## config.mk

```make
export PLATFORM = asap7
export DESIGN_NAME = dec_onehot_strobe_flat
export DESIGN_NICKNAME = d
export VERILOG_FILES = /design/src/rtl/dec_onehot_strobe_if.sv /design/src/rtl/dec_onehot_strobe.sv /design/src/flat_wrapper.sv
export SDC_FILE = /design/constraint.sdc
export NUM_CORES = 1
export LEC_CHECK = 0
export ABC_AREA = 1
export BUFFER_PORTS_ARGS = -buffer_cell BUFx2_ASAP7_75t_R
export CORE_MARGIN = 2
export CORE_UTILIZATION = 55
export CORNER = BC
export DETAILED_ROUTE_END_ITERATION = 8
export HOLD_SLACK_MARGIN = 10.0
export PLACE_DENSITY = 0.79
export SETUP_SLACK_MARGIN = 50.0
export SLEW_MARGIN = 20
export SYNTH_ARGS = -nofsm -noshare
export SYNTH_HDL_FRONTEND = slang
export SYNTH_SLANG_ARGS = --single-unit
```

## constraint.sdc

```tcl
# times in ps, capacitances in fF
create_clock -name clk -period 303 [get_ports clk]
set_clock_uncertainty 10 [all_clocks]
set_input_delay 60.6 -clock clk [delete_from_list [all_inputs] [get_ports clk]]
set_output_delay 60.6 -clock clk [all_outputs]
set_load 3 [all_outputs]
```

## src/rtl/dec_onehot_strobe_if.sv

```systemverilog
`default_nettype none
// ============================================================================
// Module   : dec_onehot_strobe_if
// Purpose  : Request/response bundle for the registered one-hot decoder.
// Revision : 1.0 - initial release
// ============================================================================
interface dec_onehot_strobe_if #(
    parameter int SEL_W   = 8,
    parameter int NUM_OUT = 256
);
    logic [SEL_W-1:0]   sel_i;
    logic               valid_i;
    logic               mode_i;
    logic               clear_i;
    logic               ready_o;
    logic [NUM_OUT-1:0] out_o;
    logic               busy_o;
    logic               err_o;

    modport master (
        output sel_i, valid_i, mode_i, clear_i,
        input  ready_o, out_o, busy_o, err_o
    );

    modport slave (
        input  sel_i, valid_i, mode_i, clear_i,
        output ready_o, out_o, busy_o, err_o
    );
endinterface
`default_nettype wire

```

## src/rtl/dec_onehot_strobe.sv

```systemverilog
`default_nettype none
// ============================================================================
// Module   : dec_onehot_strobe
// Purpose  : Registered one-hot decoder, level-hold or timed-strobe output.
// Revision : 1.0 - initial release
// ============================================================================
module dec_onehot_strobe #(
    parameter int SEL_W   = 8,
    parameter int NUM_OUT = 256,
    parameter int STRETCH = 4,
    parameter int CNT_W   = 8
) (
    input  wire logic          clk,
    input  wire logic          reset_n,
    dec_onehot_strobe_if.slave bus
);

    typedef enum logic [1:0] {
        S_IDLE    = 2'd0,
        S_HOLD    = 2'd1,
        S_STRETCH = 2'd2
    } state_t;

    localparam logic [SEL_W:0]     c_num_out  = (SEL_W+1)'(NUM_OUT);
    localparam logic [NUM_OUT-1:0] c_one      = NUM_OUT'(1);
    localparam logic [CNT_W-1:0]   c_cnt_load = CNT_W'(STRETCH - 1);

    state_t             r_state;
    logic [CNT_W-1:0]   r_cnt;
    logic [NUM_OUT-1:0] r_out;
    logic               r_busy;
    logic               r_err;

    logic               w_ready;
    logic               w_accept;
    logic               w_in_range;
    logic [NUM_OUT-1:0] w_onehot;

    assign w_ready    = (r_state != S_STRETCH);
    assign w_accept   = bus.valid_i & w_ready;
    // Zero-extended compare so an index past NUM_OUT never aliases onto a real bit.
    assign w_in_range = ({1'b0, bus.sel_i} < c_num_out);
    assign w_onehot   = c_one << bus.sel_i;

    always_ff @(posedge clk or negedge reset_n) begin
        if (!reset_n) begin
            r_state <= S_IDLE;
            r_cnt   <= '0;
            r_out   <= '0;
            r_busy  <= 1'b0;
            r_err   <= 1'b0;
        end else begin
            r_err <= 1'b0;
            if (bus.clear_i) begin
                r_state <= S_IDLE;
                r_cnt   <= '0;
                r_out   <= '0;
                r_busy  <= 1'b0;
            end else if (w_accept) begin
                if (!w_in_range) begin
                    r_state <= S_IDLE;
                    r_out   <= '0;
                    r_busy  <= 1'b0;
                    r_err   <= 1'b1;
                end else if (bus.mode_i) begin
                    r_state <= S_STRETCH;
                    r_cnt   <= c_cnt_load;
                    r_out   <= w_onehot;
                    r_busy  <= 1'b1;
                end else begin
                    r_state <= S_HOLD;
                    r_out   <= w_onehot;
                    r_busy  <= 1'b0;
                end
            end else if (r_state == S_STRETCH) begin
                // Count reaching zero marks the last high cycle of the strobe.
                if (r_cnt == '0) begin
                    r_state <= S_IDLE;
                    r_out   <= '0;
                    r_busy  <= 1'b0;
                end else begin
                    r_cnt <= r_cnt - 1'b1;
                end
            end
        end
    end

    assign bus.ready_o = w_ready;
    assign bus.out_o   = r_out;
    assign bus.busy_o  = r_busy;
    assign bus.err_o   = r_err;

endmodule
`default_nettype wire

```

## src/flat_wrapper.sv

```systemverilog
// flat-port wrapper written by rule: the top's interface ports become plain ports
module dec_onehot_strobe_flat 
#(
    parameter int SEL_W   = 8,
    parameter int NUM_OUT = 256,
    parameter int STRETCH = 4,
    parameter int CNT_W   = 8
)
  (clk, reset_n, bus_sel_i, bus_valid_i, bus_mode_i, bus_clear_i, bus_ready_o, bus_out_o, bus_busy_o, bus_err_o);
  dec_onehot_strobe_if #(.SEL_W(SEL_W), .NUM_OUT(NUM_OUT)) bus_i ();
  input  wire logic clk;
  input  wire logic reset_n;
  input wire logic [$bits(bus_i.sel_i)-1:0] bus_sel_i;
  input wire logic [$bits(bus_i.valid_i)-1:0] bus_valid_i;
  input wire logic [$bits(bus_i.mode_i)-1:0] bus_mode_i;
  input wire logic [$bits(bus_i.clear_i)-1:0] bus_clear_i;
  output wire logic [$bits(bus_i.ready_o)-1:0] bus_ready_o;
  output wire logic [$bits(bus_i.out_o)-1:0] bus_out_o;
  output wire logic [$bits(bus_i.busy_o)-1:0] bus_busy_o;
  output wire logic [$bits(bus_i.err_o)-1:0] bus_err_o;
  assign bus_i.sel_i = bus_sel_i;
  assign bus_i.valid_i = bus_valid_i;
  assign bus_i.mode_i = bus_mode_i;
  assign bus_i.clear_i = bus_clear_i;
  assign bus_ready_o = bus_i.ready_o;
  assign bus_out_o = bus_i.out_o;
  assign bus_busy_o = bus_i.busy_o;
  assign bus_err_o = bus_i.err_o;
  dec_onehot_strobe #(.SEL_W(SEL_W), .NUM_OUT(NUM_OUT), .STRETCH(STRETCH), .CNT_W(CNT_W)) u_core (.clk(clk), .reset_n(reset_n), .bus(bus_i));
endmodule
```

## asap7_excerpts/config.mk

```make
# From asap7/config.mk (excerpt)
# The design's config.mk overrides what is set with ?=.
export DONT_USE_CELLS          = *x1p*_ASAP7* *xp*_ASAP7*
export DONT_USE_CELLS          += SDF* ICG*
export MIN_ROUTING_LAYER       ?= M2
export MIN_CLK_ROUTING_LAYER   ?= M4
export MAX_ROUTING_LAYER       ?= M7
```

## asap7_excerpts/tech.lef

```lef
# From asap7/lef/asap7_tech_1x_201209.lef (excerpt)
LAYER M2
  TYPE ROUTING ;
  DIRECTION HORIZONTAL ;
  WIDTH 0.018 ;
  PITCH 0.045 0.036 ;
END M2
LAYER M3
  TYPE ROUTING ;
  DIRECTION VERTICAL ;
  PITCH 0.036 ;
  WIDTH 0.018 ;
END M3
LAYER M4
  TYPE ROUTING ;
  DIRECTION HORIZONTAL ;
  PITCH 0.048 ;
  WIDTH 0.024 ;
END M4
LAYER M5
  TYPE ROUTING ;
  DIRECTION VERTICAL ;
  PITCH 0.048 ;
  WIDTH 0.024 ;
END M5
LAYER M6
  TYPE ROUTING ;
  DIRECTION HORIZONTAL ;
  PITCH 0.064 ;
  WIDTH 0.032 ;
END M6
LAYER M7
  TYPE ROUTING ;
  DIRECTION VERTICAL ;
  PITCH 0.064 ;
  WIDTH 0.032 ;
  TYPE ROUTING ;
  DIRECTION VERTICAL ;
END M7
# From asap7/lef/asap7sc7p5t_28_R_1x_220121a.lef (excerpt)
SITE asap7sc7p5t
  CLASS CORE ;
  SIZE 0.054 BY 0.270 ;
END asap7sc7p5t
```

## asap7_excerpts/setRC.tcl

```tcl
# From asap7/setRC.tcl (excerpt)
# kohm/um and fF/um, for estimates until the routed wires are extracted.
set_layer_rc -layer M2 -resistance 4.62311E-02 -capacitance 1.84542E-01
set_layer_rc -layer M3 -resistance 3.63251E-02 -capacitance 1.53955E-01
set_layer_rc -layer M4 -resistance 2.03083E-02 -capacitance 1.89434E-01
set_layer_rc -layer M5 -resistance 1.93005E-02 -capacitance 1.71593E-01
set_layer_rc -layer M6 -resistance 1.18619E-02 -capacitance 1.76146E-01
set_layer_rc -layer M7 -resistance 1.25311E-02 -capacitance 1.47030E-01
set_wire_rc -signal -resistance 3.23151E-02 -capacitance 1.73323E-01
set_wire_rc -clock -resistance 5.13971E-02 -capacitance 1.44549E-01
```

## asap7_excerpts/cells.lib

```liberty
/* An excerpt, not the whole library; the values are those that the flow read. Cells: for some kinds
   of gate, the type with the most instances after synthesis. It also covers part of the worst setup
   path after synthesis. Some of that path's arcs have their delay table, with only the index points
   near the path's slews and loads. The other tables are samples, cut to their first index points.
   All files have the units and conditions of the first. Everything else is left out. */
/* asap7/lib/NLDM/asap7sc7p5t_INVBUF_RVT_FF_nldm_220122.lib.gz */
library (asap7sc7p5t_INVBUF_RVT_FF_nldm_211120) {
  delay_model : table_lookup;
  capacitive_load_unit (1,ff);
  leakage_power_unit : "1pW";
  time_unit : "1ps";
  voltage_unit : "1V";
  input_threshold_pct_fall : 50;
  input_threshold_pct_rise : 50;
  nom_temperature : 0;
  nom_voltage : 0.77;
  output_threshold_pct_fall : 50;
  output_threshold_pct_rise : 50;
  slew_lower_threshold_pct_fall : 10;
  slew_lower_threshold_pct_rise : 10;
  slew_upper_threshold_pct_fall : 90;
  slew_upper_threshold_pct_rise : 90;
  operating_conditions (PVT_0P77V_0C) {
    process : 1;
    temperature : 0;
    voltage : 0.77;
  }
  lu_table_template (delay_template_7x7_x1) {
    variable_1 : input_net_transition;
    variable_2 : total_output_net_capacitance;
  }
  cell (INVx1_ASAP7_75t_R) {
    area : 0.04374;
    leakage_power () {
      value : 32.6162;
    }
    pin (Y) {
      direction : output;
      function : "!A";
      timing () {
        related_pin : "A";
        timing_sense : negative_unate;
        timing_type : combinational;
        cell_rise (delay_template_7x7_x1) {
          index_1 ("5, 10, 20");
          index_2 ("0.72, 1.44");
          values ( \
            "5.14806, 7.10554", \
            "6.61307, 8.77241", \
            "8.68634, 11.5546" \
          );
        }
      }
    }
    pin (A) {
      direction : input;
      capacitance : 0.683716;
    }
  }
}
/* asap7/lib/NLDM/asap7sc7p5t_OA_RVT_FF_nldm_211120.lib.gz */
library (asap7sc7p5t_OA_RVT_FF_nldm_211120) {
  lu_table_template (delay_template_7x7_x1) {
    variable_1 : input_net_transition;
    variable_2 : total_output_net_capacitance;
  }
  cell (OAI21x1_ASAP7_75t_R) {
    area : 0.11664;
    leakage_power () {
      value : 91.5746;
    }
    pin (Y) {
      direction : output;
      function : "(!A1 * !A2) + (!B)";
      timing () {
        related_pin : "A2";
        timing_sense : negative_unate;
        timing_type : combinational;
        cell_rise (delay_template_7x7_x1) {
          index_1 ("10, 20");
          index_2 ("0.72, 1.44, 2.88");
          values ( \
            "8.79694, 10.7015, 14.4116", \
            "10.6223, 12.7978, 16.8088" \
          );
        }
      }
    }
    pin (A1) {
      direction : input;
      capacitance : 1.23921;
    }
    pin (A2) {
      direction : input;
      capacitance : 1.07892;
    }
    pin (B) {
      direction : input;
      capacitance : 1.37889;
    }
  }
}
/* asap7/lib/NLDM/asap7sc7p5t_SIMPLE_RVT_FF_nldm_211120.lib.gz */
library (asap7sc7p5t_SIMPLE_RVT_FF_nldm_250407) {
  lu_table_template (delay_template_7x7) {
    variable_1 : input_net_transition;
    variable_2 : total_output_net_capacitance;
  }
  cell (NAND2x2_ASAP7_75t_R) {
    area : 0.1458;
    pin (Y) {
      direction : output;
      function : "(!A) + (!B)";
      timing () {
        related_pin : "A";
        timing_sense : negative_unate;
        timing_type : combinational;
        cell_rise (delay_template_7x7) {
          index_1 ("20, 40, 80");
          index_2 ("2.88, 5.76, 11.52");
          values ( \
            "14.6549, 18.7669, 26.515", \
            "19.5022, 24.8643, 33.517", \
            "26.5498, 33.5988, 44.9362" \
          );
        }
      }
    }
    pin (A) {
      direction : input;
      capacitance : 2.09909;
    }
    pin (B) {
      direction : input;
      capacitance : 2.22176;
    }
  }
  cell (NAND3x1_ASAP7_75t_R) {
    area : 0.16038;
    cell_leakage_power : 109.163;
    leakage_power () {
      value : 109.163;
    }
    pin (Y) {
      direction : output;
      function : "(!A) + (!B) + (!C)";
    }
    pin (A) {
      direction : input;
      capacitance : 1.42068;
    }
    pin (B) {
      direction : input;
      capacitance : 1.38196;
    }
    pin (C) {
      direction : input;
      capacitance : 1.33341;
    }
  }
  cell (NOR2x2_ASAP7_75t_R) {
    area : 0.1458;
    pin (Y) {
      direction : output;
      function : "(!A * !B)";
      timing () {
        related_pin : "A";
        timing_sense : negative_unate;
        timing_type : combinational;
        cell_fall (delay_template_7x7) {
          index_1 ("20, 40");
          index_2 ("2.88, 5.76");
          values ( \
            "13.02, 16.8879", \
            "16.8085, 21.8272" \
          );
        }
      }
    }
    pin (A) {
      direction : input;
      capacitance : 2.10831;
    }
    pin (B) {
      direction : input;
      capacitance : 2.22658;
    }
  }
}
/* asap7/lib/NLDM/asap7sc7p5t_SEQ_RVT_FF_nldm_220123.lib */
library (asap7sc7p5t_SEQ_RVT_FF_nldm_220123) {
  power_lut_template (passive_power_template_7x1) {
    variable_1 : input_transition_time;
  }
  cell (DFFASRHQNx1_ASAP7_75t_R) {
    area : 0.37908;
    leakage_power () {
      value : 190.671;
    }
    pin (QN) {
      direction : output;
      function : "IQN";
    }
    pin (CLK) {
      direction : input;
      capacitance : 0.503152;
      internal_power () {
        when : "(!D * !RESETN * !SETN * !QN)";
        rise_power (passive_power_template_7x1) {
          index_1 ("5, 10");
          values ( \
            "0.3345, 0.32966" \
          );
        }
      }
    }
    pin (D) {
      direction : input;
      capacitance : 0.623429;
    }
    pin (RESETN) {
      direction : input;
      capacitance : 0.802909;
    }
    pin (SETN) {
      direction : input;
      capacitance : 1.16446;
    }
    ff (IQN,IQNN) {
      clear : "!SETN";
      clocked_on : "CLK";
      next_state : "!D";
      preset : "!RESETN";
    }
  }
}
```

After elaboration in Yosys (flattened, before gate mapping)
Cells that the tools add are included.
{ "word_totals": {"reg_bits": 267, "in_bits": 13, "output_inout_bits": 259, "wordCells": 35} }
{ "classes": {"add_sub_neg": 1, "n_eq_ne": 4, "shift": 1, "muxes": 19, "n_bitwise": 1, "reduce_logical": 5} }
{ "ops": {"columns": ["op", "n"], "rows": [
  ["$mux W256", 4],
  ["$shl A1 B8 Y256 const A", 1],
  ["$mux W8", 5],
  ["$mux W2", 5],
  ["$logic_not A8 Y1", 1],
  ["$sub A8 B1 Y8 const B", 1],
  ["$reduce_bool A3 Y1", 2],
  ["$mux W1", 5],
  ["$ne A3 B2 Y1 const B", 1],
  ["$ne A3 B3 Y1 const B", 1],
  ["$reduce_and A3 Y1", 1],
  ["$eq A2 B2 Y1 const B", 1],
  ["$ne A2 B2 Y1 const B", 1],
  ["$reduce_and A2 Y1", 1],
  ["$and A1 B1 Y1", 1]
]} }

Logic depth before layout (Yosys ltp)
{ "depth": {"word_depth": 5, "depth_mapped": 9, "ltp_nobuf": 8} }

Worst setup path before layout
No wires, ideal clock.
{ "synth_path": {"path_type": "register -> register", "from": "register u_core.r_cnt[0]", "to": "register u_core.r_out[188], in the netlist u_core.bus.out_o[188]", "setup_ps": 15.3, "t_arrival_ps": 203.5, "required_time_ps": 277.7, "setup_slack_ps": 74.3, "path_stages_with_launch": 10, "n_path_buf": 2, "synth_period_minus_slack_ps": 228.7, "cell_sequence": "DFFASRHQNx1 -> NAND2x2 -> NOR2x2 -> NAND3x2 -> NOR2x1 -> INVx1 -> OAI21x1 -> BUFx6f -> BUFx6f -> OAI21x1"} }
{ "synth_between": {"elab_chain_cells": 3} }
{ "synth_lines": {"columns": ["element", "line_no", "text"], "rows": [
  ["start: declaration", "dec_onehot_strobe.sv:29", "logic [CNT_W-1:0] r_cnt;"],
  ["start signal: assignment", "dec_onehot_strobe.sv:67", "r_cnt <= c_cnt_load;"],
  ["start signal: assignment", "dec_onehot_strobe.sv:82", "r_cnt <= r_cnt - 1'b1;"],
  ["$logic_not A8 Y1", "dec_onehot_strobe.sv:77", "if (r_cnt == '0) begin"],
  ["$reduce_bool A3 Y1 (no source line)", null, null],
  ["$reduce_and A2 Y1 (no source line)", null, null],
  ["end signal: assignment", "dec_onehot_strobe.sv:68", "r_out <= w_onehot;"],
  ["end signal: assignment", "dec_onehot_strobe.sv:72", "r_out <= w_onehot;"],
  ["end: declaration", "dec_onehot_strobe.sv:30", "logic [NUM_OUT-1:0] r_out;"]
]} }
Every way passes these cells.
A chain may end at the register's enable or synchronous reset.

Worst setup path in the final report
{ "layout_path": {"from": "register u_core.r_cnt[1]", "to": "register u_core.r_out[131], in the netlist u_core.bus.out_o[131]"} }
The elaborated chain is that of the path after synthesis.

The excerpt's cells in the synthesized netlist
{ "synth_cell_usage": {"columns": ["lib_cell", "n", "area_um2"], "rows": [
  ["INVx1", 278, 12.160],
  ["NAND3x1", 271, 43.463],
  ["DFFASRHQNx1", 266, 100.835],
  ["OAI21x1", 266, 31.026],
  ["NAND2x2", 4, 0.583],
  ["NOR2x2", 1, 0.146],
  ["other types (22)", 231, 26.623],
  ["total", 1317, 214.836]
]} }

Slew, load and delay along the worst setup path after synthesis
No wires, ideal clock.
{ "synth_path_start": {"path_type": "register -> register", "launch_clock_arrival_ps": 0.0} }
{ "synth_arcs": {"columns": ["lib_cell", "pins", "edge_in_out", "input_slew_ps", "load_fF", "cell_delay_ps"], "rows": [
  ["DFFASRHQNx1", "CLK->QN", "rise->fall", 0.0, 4.45, 50.5],
  ["NAND2x2", "A->Y", "fall->rise", 34.3, 4.81, 21.5],
  ["NOR2x2", "A->Y", "rise->fall", 25.2, 5.67, 18.0],
  ["NAND3x2", "A->Y", "fall->rise", 21.8, 4.40, 16.9],
  ["NOR2x1", "B->Y", "rise->fall", 24.5, 1.77, 13.2],
  ["INVx1", "A->Y", "fall->rise", 15.9, 1.08, 9.1],
  ["OAI21x1", "A2->Y", "rise->fall", 11.0, 7.68, 21.3],
  ["BUFx6f", "A->Y", "fall->fall", 39.1, 11.54, 25.2],
  ["BUFx6f", "A->Y", "fall->fall", 14.2, 10.79, 18.7],
  ["OAI21x1", "A2->Y", "fall->rise", 12.7, 0.62, 9.0]
]} }
{ "synth_path_end": {"t_arrival_ps": 203.5, "required_time_ps": 277.7, "setup_slack_ps": 74.3} }

==> results.sh <==
export IMPL_outcome="completed"
export IMPL_final_setup_viol_count=0
export IMPL_clock_fmax_mhz=4020
export IMPL_floorplan_die_area_um2=565
export IMPL_finalSetupTns_ps=0
export IMPL_worst_path_most_repeated_cell="OAI21x1"
export IMPL_detailroute_wirelength_m4_um=676
export IMPL_avgRoutedWirePerCell_um=2.56
export IMPL_hold_start="bus_mode_i"
export IMPL_number_of_vias_after_detailed_routing=14300
export IMPL_maxCapViolCount=0
export IMPL_detailed_place_hpwl_um=3870
export IMPL_cp_num_buf_inv=3
export IMPL_floorplan_core_area_um2=383
export IMPL_synth_ff_type="DFFASRHQNx1"
export IMPL_ys_seq_area_share_pct=46.9
export IMPL_max_vdd_ir_drop_mv=3.99
export IMPL_first_pass_iters=4
export IMPL_global_route_wire_length_before_repair_um=7820
export IMPL_clock_pin_transition_on_the_worst_setup_and_hold_timing_paths_ps=12
export IMPL_worst_path_largest_cell_delay_ps=49
export IMPL_clock_tree_from_tritoncts="built"
export IMPL_initial_utilization_pct=56.1
export IMPL_vias_per_cell=7.09
export IMPL_wirelength_um=5190
export IMPL_power_leakage_nw=116
export IMPL_root_buffer_selected_by_cts="BUFx4"
export IMPL_timing_critical_path_from_type="flip-flop"
export IMPL_fillers=1944
export IMPL_cp_max_fo=18
export IMPL_worstSkewPairLatency_ps=77
export IMPL_worst_hold_path_type="input port to flip-flop"
export IMPL_final_seq_area_um2=101
export IMPL_clk_path_buf_depth=3
export IMPL_critical_path_arrival_ps=297
export IMPL_placement_setup_worst_slack_ps=14.7
export IMPL_hold_viol_final=0
export IMPL_row_count=72
export IMPL_number_of_instances_in_the_synthesized_netlist=1317
export IMPL_antenna_violating_nets_post_route=0
export IMPL_grt_util_all_layers_pct=10.8
export IMPL_post_route_worst_setup_slack_ps=54.5
export IMPL_detailroute_wirelength_m3_um=2500
export IMPL_biggest_area_contributors_in_the_synthesized_netlist="DFFASRHQNx1 (47%), NAND3x1 (20%), OAI21x1 (14%)"
export IMPL_cp_end_kind="flip-flop"
export IMPL_setup_repair_after_global_routing_missed_its_margin="no"
export IMPL_io_pins=272
export IMPL_synth_ff_latch_count=266
export IMPL_cts_num_sinks=266
export IMPL_die_width_um=23.8
export IMPL_timing_final_crit_period_ps=249
export IMPL_worstPathCellList="NAND2x2, NOR2x2, NAND3x2, NOR2x1, INVx1, OAI21x1, BUFx6f, BUFx4f, OAI21x1"
export IMPL_timing_slew_headroom_pct=45.2
export IMPL_insertedDiodeCount=0
export IMPL_crit_type="flip-flop to flip-flop"
export IMPL_fin_total_pwr_mw=2.21
export IMPL_wl_m2_um=1820
export IMPL_timing_worst_slew_pin_value_ps=175
export IMPL_placed_cells=1948
export IMPL_drive_gt1_share_pct=22.6
export IMPL_synth_top_area_share_pct=46.9
export IMPL_die_height_um=23.8
export IMPL_critical_path_required_ps=352
export IMPL_final_max_slew_violation_count=0
export IMPL_htreeDepth=1
export IMPL_multiInputGateArea_um2=89.4
export IMPL_period_share_pct=82.0
export IMPL_tritoncts_num_buffers=30
export IMPL_first_global_vias=13000
export IMPL_area_growth_pct=18.4
export IMPL_avgSynthCellArea_um2=0.163
export IMPL_routabilityCongestion=0.589
export IMPL_synth_cell_area_um2=215
export IMPL_ys_types=28
export IMPL_initial_drc_count=391
export IMPL_yosysTopAreaCell="DFFASRHQNx1"
export IMPL_crit_reg2reg_launch="u_core.r_cnt[1]"
export IMPL_synthesis_yosys_warnings=1
export IMPL_drc=0
export IMPL_cpMaxStageDelayCell="DFFASRHQNx1"
export IMPL_layoutNonFillerInstCount=2025
export IMPL_gr_total_overflow=0
export IMPL_critical_path_top_delay_family="simple AND/OR/NAND/NOR gates"
export IMPL_synthArstFlopShare_pct=100
export IMPL_worstSetupStartpoint="u_core.r_cnt[1]"
export IMPL_cellPowerDensity_nw_per_um2=8670
export IMPL_grt_max_degree=55
export IMPL_nets=1875
export IMPL_portBuffers=270
[cells in the mapped netlist (2+ instances only)]
| cell | number |
|---|---|
| AND2x2 | 3 |
| AND3x1 | 2 |
| AOI21x1 | 4 |
| BUFx12f | 22 |
| BUFx2 | 54 |
| BUFx3 | 26 |
| BUFx6f | 4 |
| DFFASRHQNx1 | 266 |
| INVx1 | 278 |
| NAND2x1 | 20 |
| NAND2x2 | 4 |
| NAND3x1 | 271 |
| NOR2x1 | 37 |
| NOR3x1 | 35 |
| OA21x2 | 5 |
| OAI21x1 | 266 |
| OR4x1 | 9 |
[cell families after synthesis]
kind of cell	Yosys count	share of synthesized area [%]
AND/OR/NAND/NOR	384	26.3
other	2	0.0407
buffers and inverters	386	11.6
XOR/XNOR	2	0.149
flip-flops	266	46.9
AO/OA/AOI/OAI	277	15.0
[cell type report]
cell class	instances	area share, %
timing repair buffer	353	11.3
tie	267	4.59
clock inverter	1	0.126
tap	144	1.65
multi-input combinational	664	35.1
inverter	280	4.85
sequential	266	39.6
clock buffer	50	2.73
[final timing paths]
path	endpoint	slack, ps	depth (start not counted)
worst max-delay path	u_core.bus.out_o[131]	54	9
worst min-delay path	u_core.r_state[0]	20	5
worst max register to register	u_core.bus.out_o[131]	54	9
worst min register to register	u_core.bus.out_o[253]	28	1
max in group asynchronous	u_core.bus.out_o[214]	187	4
min in group asynchronous	u_core.bus.out_o[118]	20	4
[cells in the final DEF, fill, tap and decap left out, drive strengths merged]
master and instances:
CKINVDC 1, AND3 3, OAI21 266, AO21 1, AND2 3, AO32 1
NAND2 24, TIEHI 266, NOR3 35, INV 280, NOR2 38, AOI21 4
NAND3 272, DFFASRHQN 266, XOR2 1, TIELO 1, BUF 403, OR4 9
OA21 5, XNOR2 1, OR3 1
[registers in the layout, summed over array words and instances, names as in the netlist]
name,cells
u_core.bus.busy_o,1
u_core.bus.out_o,256
u_core.r_cnt,8
u_core.r_state,1
[worst register-to-register path, delay by kind of cell, from the launching register on]
kind / cells / stage delay, ps
buf+inv: 3 / 74
compound gates: 2 / 32
simple gates: 4 / 66
flops: 1 / 49
[layer usage]
metal | part of all wire [%] | track usage, %
M7 | 0 | 0
M6 | 0 | 0
M5 | 3.6 | 2.33
M4 | 13 | 3.94
M3 | 48 | 21.4
M2 | 35 | 25.3
[metrics by stage]
stage          hold slack, ps  utilization (%)  cell area [um^2]
2_1_floorplan            27.0                -               226
3_3_place_gp             27.9             63.8               245
3_5_place_dp             28.1             63.8               245
4_1_cts                  13.4             66.0               253
5_1_grt                  12.9             66.4               254
6_report                 19.6             66.4               254
[power by group]
part           leakage, nW  switching (mW)  internal [mW]
clock network         5.81           0.467          0.564
logic                 83.4           0.313          0.112
registers             26.5          0.0112          0.738
[what timing repair did]
item                       in CTS  in global routing
setup buffers                   2                 12
gates resized for setup         2                  7
pin swaps                       0                  7
gates cloned                    0                  1
hold buffers                   11                  0
setup endpoints to repair     121                153
hold endpoints to repair       47                  0
Power figures use the tool's default switching activity.
